## src/rtl/clk_div_multi_if.sv

```systemverilog
`default_nettype none
// ============================================================================
// Module   : clk_div_multi_if
// Brief    : Configuration bus for clk_div_multi (write strobe, status back).
// Revision : 1.0 - initial release
// ============================================================================
interface clk_div_multi_if #(
   parameter int NUM_CH = 4,
   parameter int CNT_W  = 28
);
   localparam int c_CH_W = (NUM_CH > 1) ? $clog2(NUM_CH) : 1;

   logic                cfg_we;
   logic [c_CH_W-1:0]   cfg_ch;
   logic [CNT_W-1:0]    cfg_half;
   logic                cfg_err;
   logic [NUM_CH-1:0]   cfg_pending;

   modport master (
      output cfg_we, cfg_ch, cfg_half,
      input  cfg_err, cfg_pending
   );

   modport slave (
      input  cfg_we, cfg_ch, cfg_half,
      output cfg_err, cfg_pending
   );
endinterface
`default_nettype wire

```

## src/rtl/clk_div_multi.sv

```systemverilog
`default_nettype none
// ============================================================================
// Module   : clk_div_multi
// Brief    : NUM_CH programmable square-wave dividers of clk100Mhz with
//            rise/fall tick strobes and boundary-aligned half-period updates.
// Revision : 1.0 - initial release
// ============================================================================
module clk_div_multi #(
   parameter int NUM_CH       = 4,
   parameter int CNT_W        = 28,
   parameter int DEFAULT_HALF = 500
) (
   input  wire logic              clk100Mhz,
   input  wire logic              rst_n,
   input  wire logic [NUM_CH-1:0] en,
   input  wire logic              sync_restart,
   clk_div_multi_if.slave         cfg,
   output logic      [NUM_CH-1:0] slow_clk,
   output logic      [NUM_CH-1:0] rise_tick,
   output logic      [NUM_CH-1:0] fall_tick
);

   localparam logic [CNT_W-1:0] c_ONE     = CNT_W'(1);
   localparam logic [CNT_W-1:0] c_DEFHALF = CNT_W'(DEFAULT_HALF);

   logic w_ch_oob;
   logic w_half_zero;
   logic w_cfg_ok;
   logic r_cfg_err;

   assign w_ch_oob    = (int'(cfg.cfg_ch) >= NUM_CH);
   assign w_half_zero = (cfg.cfg_half == '0);
   assign w_cfg_ok    = cfg.cfg_we && !w_ch_oob && !w_half_zero;

   always_ff @(posedge clk100Mhz) begin
      if (!rst_n) begin
         r_cfg_err <= 1'b0;
      end else begin
         r_cfg_err <= cfg.cfg_we && (w_ch_oob || w_half_zero);
      end
   end

   assign cfg.cfg_err = r_cfg_err;

   for (genvar i = 0; i < NUM_CH; i++) begin : g_ch
      logic [CNT_W-1:0] r_cnt;
      logic [CNT_W-1:0] r_active;
      logic [CNT_W-1:0] r_shadow;
      logic             r_pending;
      logic             r_slow;
      logic             r_rise;
      logic             r_fall;
      logic             w_wr;
      logic             w_bnd;

      assign w_wr  = w_cfg_ok && (int'(cfg.cfg_ch) == i);
      assign w_bnd = en[i] && (r_cnt == r_active);

      always_ff @(posedge clk100Mhz) begin
         if (!rst_n) begin
            r_cnt     <= c_ONE;
            r_active  <= c_DEFHALF;
            r_shadow  <= c_DEFHALF;
            r_pending <= 1'b0;
            r_slow    <= 1'b0;
            r_rise    <= 1'b0;
            r_fall    <= 1'b0;
         end else if (sync_restart) begin
            // Realign phase; anything pending (or written now) takes effect at once.
            r_cnt     <= c_ONE;
            r_slow    <= 1'b0;
            r_rise    <= 1'b0;
            r_fall    <= 1'b0;
            r_pending <= 1'b0;
            if (w_wr) begin
               r_active <= cfg.cfg_half;
               r_shadow <= cfg.cfg_half;
            end else if (r_pending) begin
               r_active <= r_shadow;
            end
         end else begin
            r_rise <= 1'b0;
            r_fall <= 1'b0;
            if (w_bnd) begin
               r_cnt  <= c_ONE;
               r_slow <= ~r_slow;
               r_rise <= ~r_slow;
               r_fall <= r_slow;
            end else if (en[i]) begin
               r_cnt <= r_cnt + c_ONE;
            end

            // A write landing on the boundary bypasses the shadow stage.
            if (w_bnd) begin
               if (w_wr) begin
                  r_active  <= cfg.cfg_half;
                  r_shadow  <= cfg.cfg_half;
                  r_pending <= 1'b0;
               end else if (r_pending) begin
                  r_active  <= r_shadow;
                  r_pending <= 1'b0;
               end
            end else if (w_wr) begin
               r_shadow  <= cfg.cfg_half;
               r_pending <= 1'b1;
            end
         end
      end

      assign slow_clk[i]        = r_slow;
      assign rise_tick[i]       = r_rise;
      assign fall_tick[i]       = r_fall;
      assign cfg.cfg_pending[i] = r_pending;
   end

endmodule
`default_nettype wire

```

## src/flat_wrapper.sv

```systemverilog
// flat-port wrapper written by rule: the top's interface ports become plain ports
module clk_div_multi_flat 
#(
   parameter int NUM_CH       = 4,
   parameter int CNT_W        = 28,
   parameter int DEFAULT_HALF = 500
)
  (clk100Mhz, rst_n, en, sync_restart, slow_clk, rise_tick, fall_tick, cfg_cfg_we, cfg_cfg_ch, cfg_cfg_half, cfg_cfg_err, cfg_cfg_pending);
  clk_div_multi_if #(.NUM_CH(NUM_CH), .CNT_W(CNT_W)) cfg_i ();
  input  wire logic clk100Mhz;
  input  wire logic rst_n;
  input  wire logic [NUM_CH-1:0] en;
  input  wire logic sync_restart;
  output logic      [NUM_CH-1:0] slow_clk;
  output logic      [NUM_CH-1:0] rise_tick;
  output logic      [NUM_CH-1:0] fall_tick;
  input wire logic [$bits(cfg_i.cfg_we)-1:0] cfg_cfg_we;
  input wire logic [$bits(cfg_i.cfg_ch)-1:0] cfg_cfg_ch;
  input wire logic [$bits(cfg_i.cfg_half)-1:0] cfg_cfg_half;
  output wire logic [$bits(cfg_i.cfg_err)-1:0] cfg_cfg_err;
  output wire logic [$bits(cfg_i.cfg_pending)-1:0] cfg_cfg_pending;
  assign cfg_i.cfg_we = cfg_cfg_we;
  assign cfg_i.cfg_ch = cfg_cfg_ch;
  assign cfg_i.cfg_half = cfg_cfg_half;
  assign cfg_cfg_err = cfg_i.cfg_err;
  assign cfg_cfg_pending = cfg_i.cfg_pending;
  clk_div_multi #(.NUM_CH(NUM_CH), .CNT_W(CNT_W), .DEFAULT_HALF(DEFAULT_HALF)) u_core (.clk100Mhz(clk100Mhz), .rst_n(rst_n), .en(en), .sync_restart(sync_restart), .cfg(cfg_i), .slow_clk(slow_clk), .rise_tick(rise_tick), .fall_tick(fall_tick));
endmodule
```

## config.mk

```make
export PLATFORM = asap7
export DESIGN_NAME = clk_div_multi_flat
export DESIGN_NICKNAME = d
export VERILOG_FILES = /design/src/rtl/clk_div_multi_if.sv /design/src/rtl/clk_div_multi.sv /design/src/flat_wrapper.sv
export SDC_FILE = /design/constraint.sdc
export NUM_CORES = 1
export LEC_CHECK = 0
export BUFFER_PORTS_ARGS = -buffer_cell BUFx2_ASAP7_75t_R
export CORE_MARGIN = 1
export CORE_UTILIZATION = 60
export CORNER = WC
export DETAILED_ROUTE_END_ITERATION = 10
export PLACE_DENSITY = 0.87
export SLEW_MARGIN = 20
export SYNTH_ARGS = -nofsm -noshare
export SYNTH_HDL_FRONTEND = slang
export SYNTH_SLANG_ARGS = --single-unit
```

## constraint.sdc

```tcl
# times in ps, capacitances in fF
create_clock -name clk100Mhz -period 1750 [get_ports clk100Mhz]
set_input_delay 350 -clock clk100Mhz [delete_from_list [all_inputs] [get_ports clk100Mhz]]
set_output_delay 350 -clock clk100Mhz [all_outputs]
set_load 1 [all_outputs]
```

Word-level counts from Yosys, hierarchy flattened --
Index checks and enable logic that the tools add are counted.
Cells by class: add/subtract/negate cells 4, multiply operators 0, div/mod/pow operators 0, magnitude comparators 0, equality and inequality tests 7, shift-type cells 0, mux-type cells 16, bitwise logic cells 9, reductions and logical operators 26
Operators with widths (count):
- $mux W28 | 16
- $add A28 B1 Y28 const B | 4
- $eq A28 B28 Y1 | 4
- $logic_not A28 Y1 | 1
- $reduce_or A3 Y1 | 8
- $logic_and A1 B1 Y1 | 10
- $not A1 Y1 | 9
- $reduce_bool A2 Y1 | 4
- $eq A2 B2 Y1 const B | 2
- $eq A2 B1 Y1 const B | 1
- $logic_not A2 Y1 | 1
- $reduce_or A2 Y1 | 1
- $logic_not A1 Y1 | 1
Word-level totals: register bits 353, latch bits 0, bits in writable memories 0, bits in read-only memories 0, input port bits 38, word-level logic and storage cells 91, memories kept 0

Depth between registers and ports, before layout --
Gate-level depths: netlist (run 1).
depth after elaboration 7, depth in mapped cells 10, gate-level depth less buffers 7

Worst setup path before layout (run 1) --
Ideal clock, no wire load.
path type input-to-reg, start in en[0], end reg u_core.g_ch[0].r_cnt[21], setup time 27.5 ps, arrival 775.4 ps, required time 1722.5 ps, path slack 947.1 ps, stages on the path 8, path buffers 1, cells stage by stage INVx1 -> OR5x1 -> OR4x1 -> BUFx3 -> OR4x1 -> OR5x1 -> XOR2x2 -> AND2x4
On the way: word-level cells in the longest chain between the ends 2
Ends and longest elaborated chain:
- from (decl) | RTL line flat_wrapper.sv:12 | input wire logic [NUM_CH-1:0] en;
- $logic_and A1 B1 Y1 | RTL line clk_div_multi.sv:57 | assign w_bnd = en[i] && (r_cnt == r_active);
- $reduce_or A3 Y1 (no line)
- to (signal assigned) | RTL line clk_div_multi.sv:61 | r_cnt <= c_ONE;
- to (signal assigned) | RTL line clk_div_multi.sv:70 | r_cnt <= c_ONE;
- to (signal assigned) | RTL line clk_div_multi.sv:85 | r_cnt <= c_ONE;
- to (decl) | RTL line clk_div_multi.sv:46 | logic [CNT_W-1:0] r_cnt;
Parallel ways exist; a longest one is shown, timed or not. A chain may end at the register's enable or synchronous reset.

Final worst setup path (run 1) --
start in cfg_cfg_half[21], end reg u_core.g_ch[3].r_active[16]
On the way: word-level cells in the longest chain between the ends 7
Ends and longest elaborated chain:
- from (decl) | RTL line flat_wrapper.sv:19 | input wire logic [$bits(cfg_i.cfg_half)-1:0] cfg_cfg_half;
- $logic_not A28 Y1 (*) | RTL line clk_div_multi.sv:32 | assign w_half_zero = (cfg.cfg_half == '0);
- $logic_not A1 Y1 (*) | RTL line clk_div_multi.sv:33 | assign w_cfg_ok = cfg.cfg_we && !w_ch_oob && !w_half_zero;
- $logic_and A1 B1 Y1 (*) | RTL line clk_div_multi.sv:33
- $logic_and A1 B1 Y1 (*) | RTL line clk_div_multi.sv:56 | assign w_wr = w_cfg_ok && (int'(cfg.cfg_ch) == i);
- $mux W28 (*) | RTL line clk_div_multi.sv:75, clk_div_multi.sv:95
- $mux W28 | RTL line clk_div_multi.sv:94 | if (w_bnd) begin
- $mux W28 (*) | RTL line clk_div_multi.sv:68 | end else if (sync_restart) begin
- to (signal assigned) | RTL line clk_div_multi.sv:76 | r_active <= cfg.cfg_half;
- to (signal assigned) | RTL line clk_div_multi.sv:79 | r_active <= r_shadow;
- to (signal assigned) | RTL line clk_div_multi.sv:96 | r_active <= cfg.cfg_half;
- to (decl) | RTL line clk_div_multi.sv:47 | logic [CNT_W-1:0] r_active;
Mark *: on every way between the ends. The rest lies on a longest branch, timed or not. The select of a mux whose other input is x is not followed.

==> results.py, run 1 <==
metrics = {
    "run_status": {
        "status": "complete, no violations",
    },
    "floorplan": {
        "core_um2": 391,
        "die_x_um": 21.9,
        "fp-row-count": 73,
        "die-area_um2": 479,
        "start_util_pct": 60.7,
        "io_pins": 55,
        "die_h_um": 21.9,
    },
    "cells_and_area": {
        "fin_nets": 1714,
        "fillers": 1778,
        "final_cell_mix": "DFFHQNx1, OA211x2, INVx1, NAND2x1, AO21x1",
        "final_common_cell": "DFFHQNx1",
        "area_growth_pct": 1.76,
        "drive_gt1_share_pct": 33.3,
        "diodes": 0,
    },
    "sta": {
        "fin_crit_sh_pct": 49.3,
        "rsz0062_at_grt": "false",
        "min_period_ps": 863,
        "hold_viol_final": 0,
        "worstMarginPinSlew_ps": 241,
        "relSlewSlack_pct": 24.6,
        "setup_viol": 0,
        "slew_viol_final": 0,
        "setup_tns_ps": 0,
        "fin_skew_ps": 12.0,
        "setup_slack_ps": 887,
        "fmax_ghz": 1.16,
    },
    "cts": {
        "clk_path_buf_depth": 3,
        "cts_tree": "built",
        "clk_latency_ps": 150,
        "clkSlewWorstSetupHoldPaths_ps": 22,
        "cts_sinks": 353,
        "cts-resized-gates": 0,
        "cts_hold_buffers": 0,
        "cts_max_level": 2,
        "cts_root_buf": "BUFx4",
        "postCtsSetupRepairBufs": 0,
        "numCtsBuffers": 42,
    },
    "global_routing": {
        "grt_pass1_wl_um": 6910,
        "grt.total_usage_pct": 11.1,
        "grt_pass1_vias": 13400,
        "grt_max_degree": 107,
        "grt_overflow": 0,
    },
    "place": {
        "place_ws_ps": 759,
        "port_buffers": 54,
        "globalplace.congestion": 0.589,
        "hpwl_um": 3220,
    },
    "drt": {
        "drtPass1Iterations": 4,
        "num_vias": 15000,
        "m2_length_um": 1630,
        "drt_iter0_drc": 548,
        "antenna_left": 0,
        "drc": 0,
        "drt_wl_total_um": 4470,
        "route.m4.wl_um": 339,
        "avgRoutedWirePerCell_um": 2.42,
        "via_per_inst": 8.12,
        "wl_m3_um": 2330,
    },
    "critical_path": {
        "worstReg2RegStart": "u_core.g_ch[3].r_cnt[4]",
        "slowest_stage": "NOR2x1",
        "critPathKind": "input port to flop",
        "cp_max_fo": 34,
        "required_ps": 1883,
        "worstSetupStartpoint": "cfg_cfg_half[21]",
        "end_kind": "flop",
        "cp.arrival_ps": 996,
        "start_kind": "input port",
        "crit_chain": "BUFx2, OR4x1, NOR3x1, AO31x2, AND2x2, NOR2x1, AO21x1",
        "max_stage_delay_ps": 142,
    },
    "yosys": {
        "synth-seq-area-share_pct": 43.4,
        "synthesis.area_um2": 237,
        "async_flop_share_pct": 0,
        "syn_inst": 1766,
        "synth_ff_type": "DFFHQNx1",
        "syn-num-nets": 1804,
        "syn_avg_cell_area_um2": 0.134,
        "yosysWarnings": 1,
        "netlist-cell-type-count": 32,
        "synth-seq-cells": 353,
    },
    "power_and_ir_drop": {
        "cellLeakagePower_nw": 3180,
        "fin_total_pwr_mw": 0.367,
        "peakVddDrop_mv": 0.767,
        "power.density_nw_per_um2": 1520,
    },
    "run": {
        "maxCapViolations": 0,
    },
    "worst_hold_path": {
        "hold_start": "u_core.g_ch[0].r_slow",
        "min_path_type": "flop to flop",
    },
}
-- state kept, by name, indices dropped and copies added (netlist names) --
signal	count
u_core.g_ch.r_active	112
u_core.g_ch.r_fall	4
u_core.g_ch.r_slow	4
u_core.g_ch.r_pending	4
u_core.g_ch.r_shadow	112
u_core.cfg.cfg_err	1
u_core.g_ch.r_rise	4
u_core.g_ch.r_cnt	112
-- routing by layer --
layer  global-route usage, %  share of wire [%]  vias up
M7                         0                  0        -
M6                         0                  0        0
M5                      3.36                3.7        0
M4                      1.78                7.6      134
M3                      23.3                 52      915
M2                      25.4                 37     8170
M1                         -                  -     5786
-- critical path: cells and delay by family --
kind | cells | cell delay [ps]
simple gates | 4 | 405
compound gates | 2 | 194
buf+inv | 1 | 33
-- final cells by class --
| cell class | count | area [um2] | area share [%] |
|---|---|---|---|
| Multi-Input combinational cell | 1041 | 111 | 46.2 |
| Sequential cell | 353 | 103 | 42.7 |
| Clock buffer | 67 | 9.65 | 4.00 |
| Inverter | 170 | 7.44 | 3.08 |
| Timing Repair Buffer | 68 | 5.41 | 2.24 |
| Tap cell | 146 | 4.26 | 1.76 |
| Clock inverter | 3 | 0.219 | 0.0906 |
-- metrics by stage --
step / utilization, % / cells / cell area [um2] / hold slack (ps)
finish: 61.8 / 1848 / 241 / 89.4
global route: 61.8 / 1848 / 241 / 93.4
floorplan: - / 1766 / 237 / 86.9
global placement: 59.0 / 1772 / 231 / 89.2
CTS: 61.8 / 1848 / 241 / 90.2
detailed placement: 59.3 / 1778 / 231 / 89.8
-- path summary, 6_finish.rpt --
check                                                   end  slack [ps]  cells past startpoint
worst max-delay path            u_core.g_ch[3].r_active[16]         887                      7
worst min register to register        u_core.g_ch[0].r_fall          89                      2
worst max register to register  u_core.g_ch[3].r_active[24]        1062                      7
worst min-delay path                  u_core.g_ch[0].r_fall          89                      2
-- synthesized netlist by cell type, types with 3 or more instances --
library cell / n / area [um2]
AO21x2: 6 / 0.612
AO22x1: 19 / 2.49
AO221x1: 6 / 0.875
XNOR2x2: 21 / 3.37
NAND2x1: 140 / 12.2
AND3x1: 81 / 7.09
OAI21x1: 35 / 4.08
DFFHQNx1: 353 / 103
AO21x1: 108 / 9.45
INVx1: 170 / 7.44
OR5x1: 28 / 3.27
OR3x1: 64 / 5.60
BUFx2: 191 / 13.9
OR2x2: 31 / 2.71
OA211x2: 194 / 22.6
AND2x2: 70 / 6.12
AOI21x1: 19 / 2.22
OAI22x1: 17 / 2.48
OR4x1: 54 / 5.51
OA21x2: 10 / 1.02
NOR2x1: 38 / 3.32
BUFx3: 7 / 0.612
XOR2x2: 88 / 14.1
AO31x2: 4 / 0.933
AO222x2: 3 / 0.525
-- power by group --
part | leakage (nW) | switching, mW | total (mW) | internal, mW
registers | 944 | 0.00221 | 0.197 | 0.194
logic | 2060 | 0.0140 | 0.0258 | 0.00982
clock network | 177 | 0.0646 | 0.144 | 0.0793
-- logic make-up after synthesis --
group | Yosys count | share of synthesized area (%)
XOR/XNOR | 110 | 7.45
flip-flops | 353 | 43.4
AND/OR/NAND/NOR | 510 | 19.6
buffers and inverters | 372 | 9.61
AO/OA/AOI/OAI | 421 | 20.0
No activity file was read; power rests on OpenSTA's default activity.
==> run 2: changes to the inputs <==
--- a/config.mk
+++ b/config.mk
@@ -7,10 +7,10 @@
 export LEC_CHECK = 0
 export BUFFER_PORTS_ARGS = -buffer_cell BUFx2_ASAP7_75t_R
 export CORE_MARGIN = 1
-export CORE_UTILIZATION = 60
+export CORE_UTILIZATION = 56
 export CORNER = WC
 export DETAILED_ROUTE_END_ITERATION = 10
-export PLACE_DENSITY = 0.87
+export PLACE_DENSITY = 0.86
 export SLEW_MARGIN = 20
 export SYNTH_ARGS = -nofsm -noshare
 export SYNTH_HDL_FRONTEND = slang
==> constraint.sdc (replaced) <==
# times in ps, capacitances in fF
create_clock -name clk100Mhz -period 770 [get_ports clk100Mhz]
set_input_delay 154 -clock clk100Mhz [delete_from_list [all_inputs] [get_ports clk100Mhz]]
set_output_delay 154 -clock clk100Mhz [all_outputs]
set_load 1 [all_outputs]
==> run 2 against run 1 <==
Worst setup slack got worse by 780 ps; clock-buffer cell count grew 5; routed wire length rose by 0.11%; final cell count rose by 0.92%; clock power up 140%; die area increased by 6.5%; total power is 130% higher; register-to-register slack worse by 950 ps; critical path type is now flop to flop.
==> results.py, run 2 (synthesis gave the netlist of run 1 again) <==
metrics = {
    "cts": {
        "numCtsBuffers": 42,
        "clk_path_buf_depth": 3,
        "cts-resized-gates": 0,
        "clk_latency_ps": 147,
        "cts_tree": "built",
        "cts_root_buf": "BUFx4",
        "cts_hold_buffers": 0,
        "clkSlewWorstSetupHoldPaths_ps": 24,
        "cts_sinks": 353,
        "cts_max_level": 2,
        "postCtsSetupRepairBufs": 0,
    },
    "cells_and_area": {
        "layout.cells.non_filler": 1865,
        "final_cell_mix": "DFFHQNx1, OA211x2, INVx1, NAND2x1, AO21x1",
        "final_common_cell": "DFFHQNx1",
        "top_regs": "u_core.g_ch.r_active (112), u_core.g_ch.r_cnt (112), u_core.g_ch.r_shadow (112)",
        "area_growth_pct": 2.42,
        "fin_nets": 1721,
        "diodes": 0,
        "drive_gt1_share_pct": 33.8,
    },
    "sta": {
        "whs_ps": 56.5,
        "slew_viol_final": 0,
        "worstMarginPinSlew_ps": 223,
        "min_period_ps": 662,
        "fmax_ghz": 1.51,
        "setup_tns_ps": 0,
        "setup_viol": 0,
        "fin_skew_ps": 9.82,
        "relSlewSlack_pct": 30.2,
        "fin_crit_sh_pct": 85.9,
        "hold_viol_final": 0,
        "rsz0062_at_grt": "false",
    },
    "global_routing": {
        "grt_overflow": 0,
        "grt_pass1_vias": 13400,
        "grt.total_usage_pct": 10.4,
        "grt_pass1_wl_um": 6890,
        "grt_max_degree": 129,
    },
    "floorplan": {
        "start_util_pct": 57.1,
        "die_h_um": 22.6,
        "fp-row-count": 75,
        "io_pins": 55,
        "die_x_um": 22.6,
        "die-area_um2": 510,
        "core_um2": 416,
    },
    "power_and_ir_drop": {
        "peakVddDrop_mv": 1.75,
        "fin_total_pwr_mw": 0.850,
        "cellLeakagePower_nw": 3210,
        "power.density_nw_per_um2": 3500,
    },
    "drt": {
        "drt_wl_total_um": 4470,
        "drtPass1Iterations": 4,
        "via_per_inst": 8.08,
        "route.m4.wl_um": 380,
        "num_vias": 15100,
        "avgRoutedWirePerCell_um": 2.40,
        "wl_m3_um": 2220,
        "drc": 0,
        "antenna_left": 0,
        "m2_length_um": 1680,
        "drt_iter0_drc": 541,
    },
    "worst_hold_path": {
        "min_path_type": "input port to flop",
    },
    "place": {
        "dpl.cell_count": 1789,
        "port_buffers": 54,
        "globalplace.congestion": 0.607,
        "hpwl_um": 3200,
    },
    "critical_path": {
        "end_kind": "flop",
        "critPathKind": "flop to flop",
        "cp.arrival_ps": 787,
        "cp_max_fo": 30,
        "required_ps": 895,
        "start_kind": "flop",
    },
    "run": {
        "maxCapViolations": 0,
    },
    "run_status": {
        "status": "complete, no violations",
    },
}
[run 2: changes by cell type in the layout (fill, tap and decap cells not counted), sizes merged]
cell / change
INV: +1
BUF: +12
[run 2: cell type report]
class / count / area (um2)
fill: 1878 / 173
multi-input combinational: 1041 / 111
tap: 150 / 4.37
clock buffer: 72 / 10.5
timing repair buffer: 75 / 5.89
sequential: 353 / 103
inverter: 170 / 7.44
clock inverter: 4 / 0.292
[run 2: critical path, cell delays in order (launching register included)]
cell,delay [ps]
DFFHQNx1,104
XOR2x2,55
OR4x1,56
OR5x1,73
OR4x1,62
OA21x2,92
NOR2x1,133
AO21x1,59
[run 2: path summary, 6_finish.rpt]
check | startpoint | endpoint | slack (ps) | cells after the start
setup / recovery | u_core.g_ch[3].r_cnt[4] | u_core.g_ch[3].r_active[25] | 108 | 7
hold / removal | en[0] | u_core.g_ch[0].r_cnt[0] | 56 | 3
setup reg to reg | u_core.g_ch[3].r_cnt[4] | u_core.g_ch[3].r_active[25] | 108 | 7
hold reg to reg | u_core.g_ch[3].r_slow | u_core.g_ch[3].r_rise | 92 | 1
[run 2: routing by layer]
layer / GRT usage, % / vias to the layer above / part of all wire, %
M2: 24.1 / 8194 / 38
M3: 21.2 / 920 / 50
M6: 0 / 0 / 0
M1: - / 5806 / -
M4: 1.94 / 143 / 8.5
M5: 3.50 / 0 / 4.3
M7: 0 / - / 0
[run 2: where the power goes]
part	total, mW	internal (mW)	switching [mW]	leakage, nW
Sequential	0.447	0.441	0.00500	944
Clock	0.347	0.197	0.149	194
Combinational	0.0563	0.0223	0.0320	2070
[run 2: through the flow]
| stage | setup WS [ps] | util, % | instance area (um2) |
|---|---|---|---|
| finish | 108 | 58.4 | 243 |
| global route | 91.0 | 58.4 | 243 |
| CTS | 114 | 58.4 | 243 |
| detailed placement | 102 | 55.8 | 232 |
| global placement | 111 | 55.7 | 232 |
| floorplan | 163 | - | 237 |
==> run 3: changes to the inputs <==
--- a/config.mk
+++ b/config.mk
@@ -6,10 +6,12 @@
 export NUM_CORES = 1
 export LEC_CHECK = 0
 export BUFFER_PORTS_ARGS = -buffer_cell BUFx2_ASAP7_75t_R
+export CORE_ASPECT_RATIO = 0.7
 export CORE_MARGIN = 1
 export CORE_UTILIZATION = 56
 export CORNER = WC
 export DETAILED_ROUTE_END_ITERATION = 10
+export GPL_ROUTABILITY_DRIVEN = 1
 export PLACE_DENSITY = 0.86
 export SLEW_MARGIN = 20
 export SYNTH_ARGS = -nofsm -noshare
==> run 3 against run 2 <==
Fmax up 4.7%; critical path depth up 1; clock-buffer cell count down 42; largest cell class unchanged; highest routed layer unchanged.
==> results.py, run 3 (synthesis gave the netlist of run 1 again) <==
metrics = {
    "sta": {
        "hold_viol_final": 0,
        "fin_skew_ps": 12.9,
        "relSlewSlack_pct": 26.5,
        "slew_viol_final": 0,
        "fmax_ghz": 1.58,
        "worstMarginPinSlew_ps": 235,
        "setup_tns_ps": 0,
        "rsz0062_at_grt": "false",
        "fin_crit_sh_pct": 82.1,
        "setup_viol": 0,
        "min_period_ps": 632,
    },
    "cells_and_area": {
        "fillers": 1890,
        "diodes": 0,
        "fin_nets": 1697,
        "final_cell_mix": "DFFHQNx1, OA211x2, INVx1, NAND2x1, AO21x1",
        "area_growth_pct": 0.935,
        "top_regs": "u_core.g_ch.r_active (112), u_core.g_ch.r_cnt (112), u_core.g_ch.r_shadow (112)",
        "design_area_um2": 239,
        "final_core_util_pct": 57.4,
        "drive_gt1_share_pct": 32.1,
        "final_common_cell": "DFFHQNx1",
    },
    "critical_path": {
        "cp_max_fo": 28,
        "start_kind": "flop",
        "crit_chain": "XOR2x1, OR4x1, OR5x1, OR5x1, OA21x2, BUFx2, OA211x2, AO21x2",
        "slowest_stage": "DFFHQNx1",
        "cp.arrival_ps": 746,
        "critPathKind": "flop to flop",
        "worstReg2RegStart": "u_core.g_ch[0].r_cnt[23]",
        "crit_top_cell": "OR5x1",
        "max_stage_delay_ps": 117,
        "worstSetupStartpoint": "u_core.g_ch[0].r_cnt[23]",
        "required_ps": 884,
        "end_kind": "flop",
    },
    "cts": {
        "cts-resized-gates": 0,
        "postCtsSetupRepairBufs": 0,
        "cts_root_buf": "BUFx8",
        "cts_hold_buffers": 0,
        "clkSlewWorstSetupHoldPaths_ps": 27,
        "cts_sinks": 353,
        "clk_latency_ps": 128,
        "cts_tree": "built",
        "clk_path_buf_depth": 3,
        "numCtsBuffers": 18,
        "cts_max_level": 1,
    },
    "floorplan": {
        "die-area_um2": 511,
        "die_x_um": 26.6,
        "start_util_pct": 56.9,
        "core_um2": 417,
        "die_h_um": 19.2,
        "fp-row-count": 63,
        "io_pins": 55,
    },
    "worst_hold_path": {
        "hold_start": "cfg_cfg_we",
        "min_path_type": "input port to flop",
    },
    "drt": {
        "avgRoutedWirePerCell_um": 2.45,
        "wl_m3_um": 2000,
        "num_vias": 14900,
        "drt_wl_total_um": 4400,
        "antenna_left": 0,
        "m2_length_um": 1700,
        "drt_iter0_drc": 573,
        "drc": 0,
        "drtPass1Iterations": 4,
        "via_per_inst": 8.31,
        "route.m4.wl_um": 626,
    },
    "run_status": {
        "status": "complete, no violations",
    },
    "power_and_ir_drop": {
        "peakVddDrop_mv": 1.83,
        "cellLeakagePower_nw": 3180,
        "power.density_nw_per_um2": 3350,
        "fin_total_pwr_mw": 0.803,
    },
    "place": {
        "port_buffers": 54,
        "hpwl_um": 3160,
        "globalplace.congestion": 0.586,
        "place_area_um2": 231,
    },
    "global_routing": {
        "grt.total_usage_pct": 10.2,
        "grt_overflow": 0,
        "grt_pass1_vias": 13200,
        "grt_max_degree": 99,
        "grt_pass1_wl_um": 6820,
    },
    "run": {
        "maxCapViolations": 0,
    },
}
==> run 3: area by class of cell <==
class	instances	area (um2)	area share, %
Clock buffer	30	7.49	3.13
Clock inverter	2	0.394	0.164
Tap cell	126	3.67	1.54
Multi-Input combinational cell	1041	111	46.5
Sequential cell	353	103	43.0
Timing Repair Buffer	75	6.01	2.51
Inverter	170	7.44	3.11
==> run 3: where the power goes <==
group | internal (mW) | total [mW] | switching [mW]
sequential | 0.440 | 0.446 | 0.00499
combinational | 0.0226 | 0.0566 | 0.0320
clock | 0.159 | 0.300 | 0.141
total | 0.622 | 0.803 | 0.178
==> run 3: metal layers <==
| metal | vias up | track usage, % | part of all wire (%) |
|---|---|---|---|
| M5 | 0 | 1.11 | 1.6 |
| M7 | - | 0 | 0 |
| M6 | 0 | 0 | 0 |
| M2 | 8173 | 26.2 | 39 |
| M4 | 59 | 3.53 | 14 |
| M1 | 5737 | - | - |
| M3 | 961 | 18.9 | 46 |
==> run 3: path summary, 6_finish.rpt <==
check                                              endpoint  slack, ps  cells after the start
worst max register to register  u_core.g_ch[0].r_active[17]        138                      8
worst min-delay path                     u_core.cfg.cfg_err         77                      2
worst max-delay path            u_core.g_ch[0].r_active[17]        138                      8
worst min register to register        u_core.g_ch[0].r_fall         88                      2
==> run 3: through the flow <==
step	std cells	hold slack, ps	worst slack (ps)
2_1_floorplan	1766	86.9	163
3_3_place_gp	1763	88.2	110
3_5_place_dp	1765	89.7	105
4_1_cts	1797	75.5	150
5_1_grt	1797	71.8	127
6_report	1797	76.7	138
==> run 3: critical path: cells and delay by family, from the launching register on <==
family,cells,cell delay [ps]
xor+xnor,1,51
buf+inv,1,76
simple gates,3,208
compound gates,3,161
flops,1,117
